File: src/rtl/serial_parallel_rx.sv
// Serial-to-parallel receiver: LSB-first bit stream in, comma-aligned bytes out.
// Alignment is hunted bit-by-bit, then confirmed by LOCK_COUNT aligned commas.
module serial_parallel_rx #(
    parameter logic [7:0] COMMA      = 8'hBC,
    parameter logic [3:0] LOCK_COUNT = 4'd4
) (
    input  logic       CLK,
    input  logic       RESET,
    input  logic       DATA_IN,
    output logic [7:0] DATA_OUT,
    output logic       DATA_VALID,
    output logic       COMMA_DET,
    output logic       LOCKED
);

    typedef enum logic [1:0] {
        ST_SEARCH = 2'd0,
        ST_ALIGN  = 2'd1,
        ST_LOCKED = 2'd2
    } state_t;

    state_t      state_r;
    state_t      next_state_s;
    logic [7:0]  sr_r;
    logic [2:0]  bit_cnt_r;
    logic [2:0]  bit_cnt_s;
    logic [3:0]  comma_cnt_r;
    logic [3:0]  comma_cnt_s;
    logic [7:0]  data_out_r;
    logic [7:0]  data_out_s;
    logic        data_valid_r;
    logic        data_valid_s;
    logic        comma_det_r;
    logic        comma_det_s;
    logic        locked_r;
    logic        locked_s;
    logic [7:0]  word_s;
    logic        match_s;

    function automatic logic is_comma(input logic [7:0] w);
        return (w == COMMA);
    endfunction

    // Candidate word includes the bit being sampled on this edge
    assign word_s  = {DATA_IN, sr_r[7:1]};
    assign match_s = is_comma(word_s);

    // Alignment FSM next-state and output decode
    always_comb begin
        next_state_s = state_r;
        bit_cnt_s    = bit_cnt_r + 3'd1;
        comma_cnt_s  = comma_cnt_r;
        data_out_s   = data_out_r;
        data_valid_s = 1'b0;
        comma_det_s  = 1'b0;
        case (state_r)
            ST_SEARCH: begin
                bit_cnt_s = 3'd0;
                if (match_s) begin
                    comma_cnt_s  = 4'd1;
                    next_state_s = (LOCK_COUNT == 4'd1) ? ST_LOCKED : ST_ALIGN;
                end else begin
                    next_state_s = ST_SEARCH;
                end
            end
            ST_ALIGN: begin
                if (bit_cnt_r == 3'd7) begin
                    if (match_s) begin
                        comma_cnt_s = comma_cnt_r + 4'd1;
                        if ((comma_cnt_r + 4'd1) == LOCK_COUNT) begin
                            next_state_s = ST_LOCKED;
                        end else begin
                            next_state_s = ST_ALIGN;
                        end
                    end else begin
                        // Hunt resumes on the next bit; bit_cnt wraps to 0 anyway
                        comma_cnt_s  = 4'd0;
                        next_state_s = ST_SEARCH;
                    end
                end else begin
                    next_state_s = ST_ALIGN;
                end
            end
            ST_LOCKED: begin
                if (bit_cnt_r == 3'd7) begin
                    data_out_s = word_s;
                    if (match_s) begin
                        comma_det_s = 1'b1;
                    end else begin
                        data_valid_s = 1'b1;
                    end
                end else begin
                    data_out_s = data_out_r;
                end
            end
            default: begin
                next_state_s = ST_SEARCH;
                bit_cnt_s    = 3'd0;
                comma_cnt_s  = 4'd0;
            end
        endcase
        locked_s = (next_state_s == ST_LOCKED);
    end

    // State, datapath and registered outputs
    always_ff @(posedge CLK) begin
        if (RESET) begin
            state_r      <= ST_SEARCH;
            sr_r         <= 8'h00;
            bit_cnt_r    <= 3'd0;
            comma_cnt_r  <= 4'd0;
            data_out_r   <= 8'h00;
            data_valid_r <= 1'b0;
            comma_det_r  <= 1'b0;
            locked_r     <= 1'b0;
        end else begin
            state_r      <= next_state_s;
            sr_r         <= word_s;
            bit_cnt_r    <= bit_cnt_s;
            comma_cnt_r  <= comma_cnt_s;
            data_out_r   <= data_out_s;
            data_valid_r <= data_valid_s;
            comma_det_r  <= comma_det_s;
            locked_r     <= locked_s;
        end
    end

    assign DATA_OUT   = data_out_r;
    assign DATA_VALID = data_valid_r;
    assign COMMA_DET  = comma_det_r;
    assign LOCKED     = locked_r;

endmodule

File: config.mk
export PLATFORM = asap7
export DESIGN_NAME = serial_parallel_rx
export DESIGN_NICKNAME = d
export VERILOG_FILES = /design/src/rtl/serial_parallel_rx.sv
export SDC_FILE = /design/constraint.sdc
export NUM_CORES = 1
export LEC_CHECK = 0
export BUFFER_PORTS_ARGS = -buffer_cell BUFx4_ASAP7_75t_R
export CORE_AREA = 0.5 0.5 6.7 6.9
export CORNER = TC
export DETAILED_ROUTE_END_ITERATION = 12
export DIE_AREA = 0 0 7.2 7.4
export PLACE_DENSITY = 0.7
export SYNTH_ARGS = -nofsm -noshare
export SYNTH_HDL_FRONTEND = slang
export SYNTH_SLANG_ARGS = --single-unit
export TNS_END_PERCENT = 100
File: constraint.sdc
# times in ps, capacitances in fF
create_clock -name CLK -period 200 [get_ports CLK]
set_input_delay 10 -clock CLK [delete_from_list [all_inputs] [get_ports CLK]]
set_output_delay 10 -clock CLK [all_outputs]
set_load 0.5 [all_outputs]
==> results_dict.tcl, run 1 <==
set metrics [dict create \
    wl_m4_um 14 \
    slowest_delay_ps 63 \
    ys_types 24 \
    area_growth_syn_to_layout_pct 34.77 \
    num_antenna_cells 0 \
    cts_tree "built" \
    yosys_warnings 1 \
    r2r_slack_ps -14 \
    period_needed_ps 214.4 \
    fin_ws_ps -14.39 \
    ir_drop_uv 3701 \
    hold_depth 5 \
    routed-wl-m3_um 151 \
    port_buffers 13 \
    clkTransAtPathRegs_ps 44 \
    max_slew_margin_pct 83.08 \
    clk_path_buf_depth 2 \
    setup_viol 13 \
    root_buffer "BUFx2" \
    wl_um 284 \
    track_usage_pct 7.439 \
    pwr-share-seq_pct 65.6 \
    stdcell_count 209 \
    path_cells "OR2x2 -> OR5x1 -> OA211x2 -> AO21x2" \
    netlist_instances 122 \
    rows 23 \
    start_util_pct 42.45 \
    routedLengthm2_um 112 \
    design.die.area_sq_um 53.28 \
    drcViolationCount 0 \
    num-nets-final 167 \
    synth_seq_cells 26 \
    cp_slowest_cell "OR5x1" \
    grt_max_degree 15 \
    p_int_w 0.0001827 \
    yosysTopAreaCell "DFFHQNx1" \
    final_util_pct 57.21 \
    place.gp.congestion 0.4879 \
    die_w_um 7.200 \
    tightestPinTransition_ps 54.15 \
    min_path_type "in2reg" \
    cp_num_buf_inv 0 \
    hold_viol 0 \
    total_power_w 0.0002345 \
    drv_cap 0 \
    layout_commonest_cell "DFFHQNx1" \
    rsz0062_at_grt "yes" \
    setup.worst_path.start "sr_r[4]" \
    fill_cells 208 \
    ios 14 \
    cts_sinks 26 \
    clk_latency_ps 51 \
    hold_path_end "COMMA_DET" \
    yosys.area.top_type_share_pct 46.72 \
    dpl_cell_area_sq_um 20.32 \
    fp.dieH_um 7.400 \
    r2r_cells 4 \
    fmax_mhz 4664 \
    swShare_pct 22.09 \
    wl_per_cell_um 1.359 \
    outcome "finished, violations left" \
    hpwl_um 202.6 \
    cts_buffers 3 \
    worstSetupPathType "reg2reg" \
    grt_overflow 0 \
    p_per_area_nw_per_um2 10720 \
    synth_seq_area_share_pct 46.72 \
    antenna_left 0 \
    core_area_sq_um 38.23 \
    end_kind "register" \
    final_area_sq_um 21.87 \
    clkPwrFrac_pct 30.2 \
    syn_area_sq_um 16.23 \
    ys_top_cells_by_area "DFFHQNx1 (47%), OA211x2 (9.3%), NAND2x1 (5.9%)" \
    maxSlewViolCount 0 \
    layout_common_cells "DFFHQNx1 (25), BUFx3 (21), INVx1 (16)" \
    drt_pass1_iterations 2 \
    dpl.cell_count 194 \
    violations "negative setup slack" \
    viasPerCell 5.512 \
    synth_fp_nets 125 \
    cp_max_fo 6 \
    fin_crit_sh_pct 107.2 \
    p_leak_nw 24.13 \
    grt_pass1_vias 1126 \
    vias 1152 \
    htree_num_levels 1 \
    start_kind "register" \
    drtIter0Drc 6 \
    fin_hold_ws_ps 13.34 \
    skew_ps 4.950 \
    critPathArrivalTime_ps 267 \
    grt_first_pass_wirelength_um 479 \
    p_sw_w 0.00005181 \
    hold_start "RESET" \
    avgSynthCellArea_sq_um 0.1330 \
    combPwrFrac_pct 4.2 \
    rr_endpoint "comma_cnt_r[3]" \
    critical_path_required_ps 252 \
    drive_gt1_share_pct 49.69 \
    r2r-start "sr_r[4]" \
    path_delay_family "simple AND/OR/NAND/NOR gates" \
]
worst min-delay path, delay by kind of cell:
family	cells	cell delay [ps]
simple gates	1	16
buf+inv	4	59
Yosys cell counts:
master    number
AND2x2         9
AND3x1         8
AND4x1         2
AND5x1         1
AO21x1         2
AO21x2         1
AO32x1         2
BUFx2          3
BUFx3          1
BUFx6f         1
DFFHQNx1      26
INVx1         16
INVx2          1
NAND2x1       11
NOR2x1        11
NOR3x2         1
OA211x2       13
OA21x2         4
OAI21x1        1
OAI22x1        1
OR2x2          1
OR3x1          4
OR5x1          1
XOR2x2         1
cells by family (layout without fill, tap and decap cells):
logic type | count (synthesis) | in the layout | synth area share [%]
compound gates | 24 | 24 | 16.62
flops | 26 | 26 | 46.72
xor+xnor | 1 | 1 | 0.9883
simple gates | 49 | 49 | 28.21
buf+inv | 22 | 63 | 7.457
registers in the layout (all words and copies together), names as in the netlist:
signal	count
COMMA_DET	1
DATA_OUT	8
DATA_VALID	1
LOCKED	1
bit_cnt_r	3
comma_cnt_r	4
sr_r	7
state_r	1
stage by stage:
step | TNS [ps] | setup WS [ps]
global route | -185.7 | -18.69
finish | -95.51 | -14.39
CTS | -52.47 | -11.42
detailed placement | -50.22 | -7.317
global placement | -42.98 | -5.573
floorplan | -237.9 | -23.19
metal layers:
metal	part of all wire (%)	track usage, %
M6	0	0
M5	2.5	2.025
M2	39	16.12
M3	53	16.23
M7	0	0
M4	4.9	1.533
area by class of cell:
class	count	area, sq um	area share (%)
clock buffers	4	0.3353	1.533
inverters	17	0.7582	3.467
multi-input cells	74	7.786	35.60
flip-flops and latches	26	7.596	34.73
well taps	46	1.341	6.133
repair buffers	42	4.053	18.53
worst max-delay path by stage:
stage	to	cells after the start	slack, ps
6_report	comma_cnt_r[3]	4	-14
5_1_grt	comma_cnt_r[3]	4	-19
4_1_cts	comma_cnt_r[3]	4	-11
3_5_place_dp	comma_cnt_r[3]	4	-7
3_3_place_gp	comma_cnt_r[3]	4	-6
2_1_floorplan	DATA_OUT[2]	6	-23
power by group through the flow:
stage               Sequential, W  Combinational (W)  Clock [W]
detailed placement       0.000161         0.00000794          0
global placement         0.000161         0.00000785          0
CTS                      0.000154         0.00000950  0.0000720
finish                   0.000154         0.00000988  0.0000707
floorplan                0.000162         0.00000413          0
global route             0.000154          0.0000104  0.0000750
timing repair:
action,in CTS,in global routing
setup buffers,4,1
hold endpoints to repair,9,1
cloned,1,0
pin swaps,8,9
hold buffers,4,1
gates resized for setup,2,4
endpoints found under the setup margin,15,16
No activity file was read; power rests on OpenSTA's default activity.
==> inputs of run 2 (changes only) <==
- CELL_PAD_IN_SITES_DETAIL_PLACEMENT: not set -> 1
- CELL_PAD_IN_SITES_GLOBAL_PLACEMENT: not set -> 1
- CORE_AREA: 0.5 0.5 6.7 6.9 -> 0.5 0.5 6.9 7.1
- DIE_AREA: 0 0 7.2 7.4 -> 0 0 7.4 7.6
- PLACE_DENSITY: 0.7 -> 0.79
==> run 2 against run 1 <==
  * Critical path type unchanged
  * The run still ends with negative setup slack unresolved
  * Hold slack worse by 5.7 ps
  * Sequential power hardly changed
  * Sequential cell count is the same
  * Via count barely moved
  * Wire length rose by 9.5%
==> results_dict.tcl, run 2 (same netlist as run 1, synthesis figures left out) <==
set metrics [dict create \
    outcome "finished, violations left" \
    violations "negative setup slack" \
    drive_gt1_share_pct 48.13 \
    layout_common_cells "DFFHQNx1 (25), BUFx3 (19), INVx1 (16)" \
    hold_depth 4 \
    drt_pass1_iterations 2 \
    drcViolationCount 0 \
    fin_ws_ps -13.17 \
    p_per_area_nw_per_um2 10640 \
    layout_commonest_cell "DFFHQNx1" \
    setup_viol 14 \
    stdcell_count 208 \
    cp_max_fo 6 \
    final_area_sq_um 21.68 \
    cts_tree "built" \
    fin_crit_sh_pct 106.6 \
    place.gp.congestion 0.4887 \
    area_growth_syn_to_layout_pct 33.60 \
    drtIter0Drc 2 \
    clkTransAtPathRegs_ps 46 \
    grt_pass1_vias 1218 \
    core_area_sq_um 40.94 \
    fp.dieH_um 7.600 \
    hold_path_end "sr_r[3]" \
    min_path_type "in2reg" \
    critical_path_required_ps 255 \
    dpl_cell_area_sq_um 20.62 \
    cp_slowest_cell "DFFHQNx1" \
    tightestPinTransition_ps 80.78 \
    maxSlewViolCount 0 \
    largest_register_ff_count 8 \
    end_kind "register" \
    track_usage_pct 7.673 \
    fmax_mhz 4691 \
    post-place-ws_ps -11.18 \
    tns_ps -87.60 \
    worstSetupPathType "reg2reg" \
    die_w_um 7.400 \
    hold_start "RESET" \
    grt_max_degree 16 \
    start_kind "register" \
    ir_drop_uv 2330 \
    cts_buffers 3 \
    ios 14 \
    vias 1153 \
    clk_path_buf_depth 2 \
    num_antenna_cells 0 \
    design.die.area_sq_um 56.24 \
    port_buffers 13 \
    r2r-start "sr_r[4]" \
    path_cells "OR2x2 -> OR5x1 -> OA211x2 -> AO21x2" \
    period_needed_ps 213.2 \
    htree_num_levels 1 \
    grt_first_pass_wirelength_um 518 \
    slowest_delay_ps 62 \
    max_slew_margin_pct 74.76 \
    r2r_cells 4 \
    wl_per_cell_um 1.495 \
    rr_endpoint "comma_cnt_r[3]" \
    p_leak_nw 23.85 \
    r2r_slack_ps -13 \
    rsz0062_at_grt "yes" \
    hold_viol 0 \
    antenna_left 0 \
    skew_ps 4.910 \
    start_util_pct 39.64 \
    grt_overflow 0 \
    root_buffer "BUFx2" \
    rows 24 \
    dpl.cell_count 198 \
    viasPerCell 5.543 \
    critPathArrivalTime_ps 268 \
    drv_cap 0 \
    clk_latency_ps 52 \
    wl_um 311 \
    hpwl_um 237.3 \
    num-nets-final 164 \
    cts_sinks 26 \
    fin_hold_ws_ps 7.653 \
]
-- run 2: changes by cell type in the layout (fill, tap and decap cells not counted), sizes merged --
cell / previous run / this run
BUF: 46 / 42
INV: 17 / 18
-- run 2: where the power goes --
part           leakage [nW]  internal, W  switching, W
combinational          17.8   0.00000498    0.00000509
sequential             5.76     0.000153   0.000000813
clock                 0.281    0.0000178     0.0000488
total                  23.8     0.000176     0.0000547
-- run 2: critical path: cells and delay by family (launching register included) --
kind,cells,cell delay (ps)
and+or+nand+nor,2,89
DFF,1,62
AOI/OAI and AO/OA,2,64
-- run 2: metal layers --
metal,track usage [%],vias to the layer above,routed length (um),part of all wire [%]
M2,17.62,619,137,44
M6,0,0,0,0
M4,1.417,9,15,4.8
M3,15.26,42,150,48
M7,0,-,0,0
M5,2.980,0,8,2.6
M1,-,483,-,-
-- run 2: layout make-up --
class	instances	area, sq um
multi-input cells	74	7.727
well taps	48	1.400
repair buffers	39	3.907
clock buffers	3	0.2187
fillers	294	19.26
inverters	17	0.7582
flip-flops and latches	26	7.596
clock inverters	1	0.07290
-- run 2: worst max-delay path by stage --
stage,start,endpoint,slack [ps],depth (start not counted)
3_3_place_gp,bit_cnt_r[0],comma_cnt_r[3],-6,4
3_5_place_dp,sr_r[4],comma_cnt_r[3],-11,4
5_1_grt,sr_r[4],comma_cnt_r[3],-17,4
4_1_cts,sr_r[4],comma_cnt_r[3],-15,4
6_report,sr_r[4],comma_cnt_r[3],-13,4
2_1_floorplan,bit_cnt_r[1],DATA_OUT[2],-23,6
-- run 2: timing repair --
item	CTS	global route
hold endpoints to repair	8	0
gates resized for setup	2	4
pin swaps	6	4
setup buffers	2	0
endpoints found under the setup margin	14	16
hold buffers	3	0
gates cloned	1	0
-- run 2: stage by stage --
stage	total power, W	util, %
after floorplan	0.0001657	-
after global placement	0.0001699	50.36
after detailed placement	0.0001701	50.36
after CTS	0.0002317	52.28
after global routing	0.0002362	52.96
final	0.0002306	52.96
==> inputs of run 3 (changes only) <==
- CORE_AREA: 0.5 0.5 6.9 7.1 -> 0.5 0.5 6 8.3
- DIE_AREA: 0 0 7.4 7.6 -> 0 0 6.5 8.8
- PLACE_DENSITY: 0.79 -> 0.77
- clock period: 200 -> 180 ps (I/O delays scaled with it)
==> run 3 against run 2 <==
  * The flow still finishes with violations (negative setup slack)
  * Clock skew increased by 0.77 ps
  * Sequential share of layout area down 2.2 points
  * Worst setup slack got worse by 21 ps
  * Non-clock buffer count is 9 higher
  * Via count is 6.8% higher
  * Critical path depth did not move
  * Hold slack lost 2.7 ps
==> results_dict.tcl, run 3 (same netlist as run 1, synthesis figures left out) <==
set metrics [dict create \
    tightestPinTransition_ps 71.29 \
    layout_commonest_cell "BUFx3" \
    violations "negative setup slack" \
    root_buffer "BUFx2" \
    drt_pass1_iterations 2 \
    vias 1231 \
    grt_overflow 0 \
    grt_first_pass_wirelength_um 581 \
    fp.dieH_um 8.800 \
    outcome "finished, violations left" \
    fmax_mhz 4667 \
    ios 14 \
    ir_drop_uv 5052 \
    core_area_sq_um 41.23 \
    cts_sinks 26 \
    area_growth_syn_to_layout_pct 42.49 \
    min_path_type "in2reg" \
    cts_tree "built" \
    hold_viol 0 \
    antenna_left 0 \
    final_util_pct 56.08 \
    hpwl_um 253 \
    viasPerCell 5.471 \
    num_antenna_cells 0 \
    wl_per_cell_um 1.600 \
    max_slew_margin_pct 77.72 \
    path_cells "NAND2x1 -> OR5x1 -> OA211x2 -> AO21x2" \
    maxSlewViolCount 0 \
    port_buffers 13 \
    path_delay_family "simple AND/OR/NAND/NOR gates" \
    cp_max_fo 6 \
    skew_ps 5.676 \
    period_needed_ps 214.3 \
    fin_crit_sh_pct 119.0 \
    rsz0062_at_grt "yes" \
    drtIter0Drc 45 \
    rows 28 \
    htree_num_levels 1 \
    p_per_area_nw_per_um2 11190 \
    cp_num_buf_inv 0 \
    worstSetupPathType "reg2reg" \
    clk_latency_ps 53 \
    track_usage_pct 8.167 \
    die_w_um 6.500 \
    num-nets-final 173 \
    p_leak_nw 26.31 \
    cts_buffers 3 \
    grt_max_degree 16 \
    fin_ws_ps -34.26 \
    drcViolationCount 0 \
    slowest_delay_ps 70 \
    design.die.area_sq_um 57.20 \
    clkTransAtPathRegs_ps 47 \
    end_kind "register" \
    place.gp.congestion 0.4833 \
    drv_cap 0 \
    start_kind "register" \
    wl_um 360 \
    fill_cells 300 \
    drive_gt1_share_pct 55.03 \
    stdcell_count 225 \
    clk_path_buf_depth 2 \
    start_util_pct 39.36 \
    largest_register_ff_count 8 \
    critPathArrivalTime_ps 268 \
    cp_slowest_cell "DFFHQNx1" \
    grt_pass1_vias 1322 \
    layout_common_cells "BUFx3 (28), DFFHQNx1 (25), INVx1 (15)" \
    dpl.cell_count 208 \
    critical_path_required_ps 234 \
    setup_viol 16 \
]
[run 3: routing by layer]
metal / global-route usage [%] / wire (um)
M3: 18.75 / 211
M6: 0 / 0
M5: 3.091 / 9
M4: 1.860 / 12
M2: 15.30 / 126
M7: 0 / 0
[run 3: timing repair]
action / CTS / global route
hold endpoints to repair: 8 / 0
hold buffers: 3 / 0
gates resized for setup: 8 / 6
endpoints found under the setup margin: 17 / 18
pin swaps: 10 / 10
cloned: 1 / 0
setup buffers: 8 / 2
[run 3: per-stage QoR]
step / hold slack [ps] / cell area, sq um / setup TNS [ps] / total power, W / worst slack [ps]
2_1_floorplan: 16.04 / 16.43 / -547.6 / 0.0001841 / -43.19
3_3_place_gp: 45.30 / 21.02 / -299.2 / 0.0001895 / -26.24
3_5_place_dp: 46.18 / 21.02 / -335.9 / 0.0001896 / -28.55
4_1_cts: 4.215 / 22.69 / -377.9 / 0.0002587 / -29.27
5_1_grt: 3.714 / 23.12 / -506.6 / 0.0002653 / -36.84
6_report: 4.991 / 23.12 / -420.9 / 0.0002587 / -34.26
[run 3: layout make-up]
class | count | area (sq um) | share of cell area, %
clock buffers | 3 | 0.2187 | 0.9458
clock inverters | 1 | 0.07290 | 0.3153
inverters | 17 | 0.7727 | 3.342
multi-input cells | 74 | 8.136 | 35.18
flip-flops and latches | 26 | 7.596 | 32.85
well taps | 56 | 1.633 | 7.062
repair buffers | 48 | 4.695 | 20.30
[run 3: worst register-to-register path, delay by kind of cell (launching register included)]
family / cells / stage delay [ps]
simple gates: 2 / 81
flops: 1 / 70
compound gates: 2 / 65
[run 3: report_power, final]
part | switching, W | leakage (nW) | internal [W]
Combinational | 0.00000631 | 20.3 | 0.00000683
Clock | 0.0000546 | 0.281 | 0.0000198
Sequential | 0.00000104 | 5.76 | 0.000170
[run 3: path summary, 6_finish.rpt]
kind	startpoint	slack, ps	cells after the start	end
setup / recovery	sr_r[2]	-34	4	comma_cnt_r[3]
hold / removal	RESET	5	4	sr_r[2]
setup reg to reg	sr_r[2]	-34	4	comma_cnt_r[3]
hold reg to reg	DATA_OUT[4]	76	2	DATA_OUT[4]
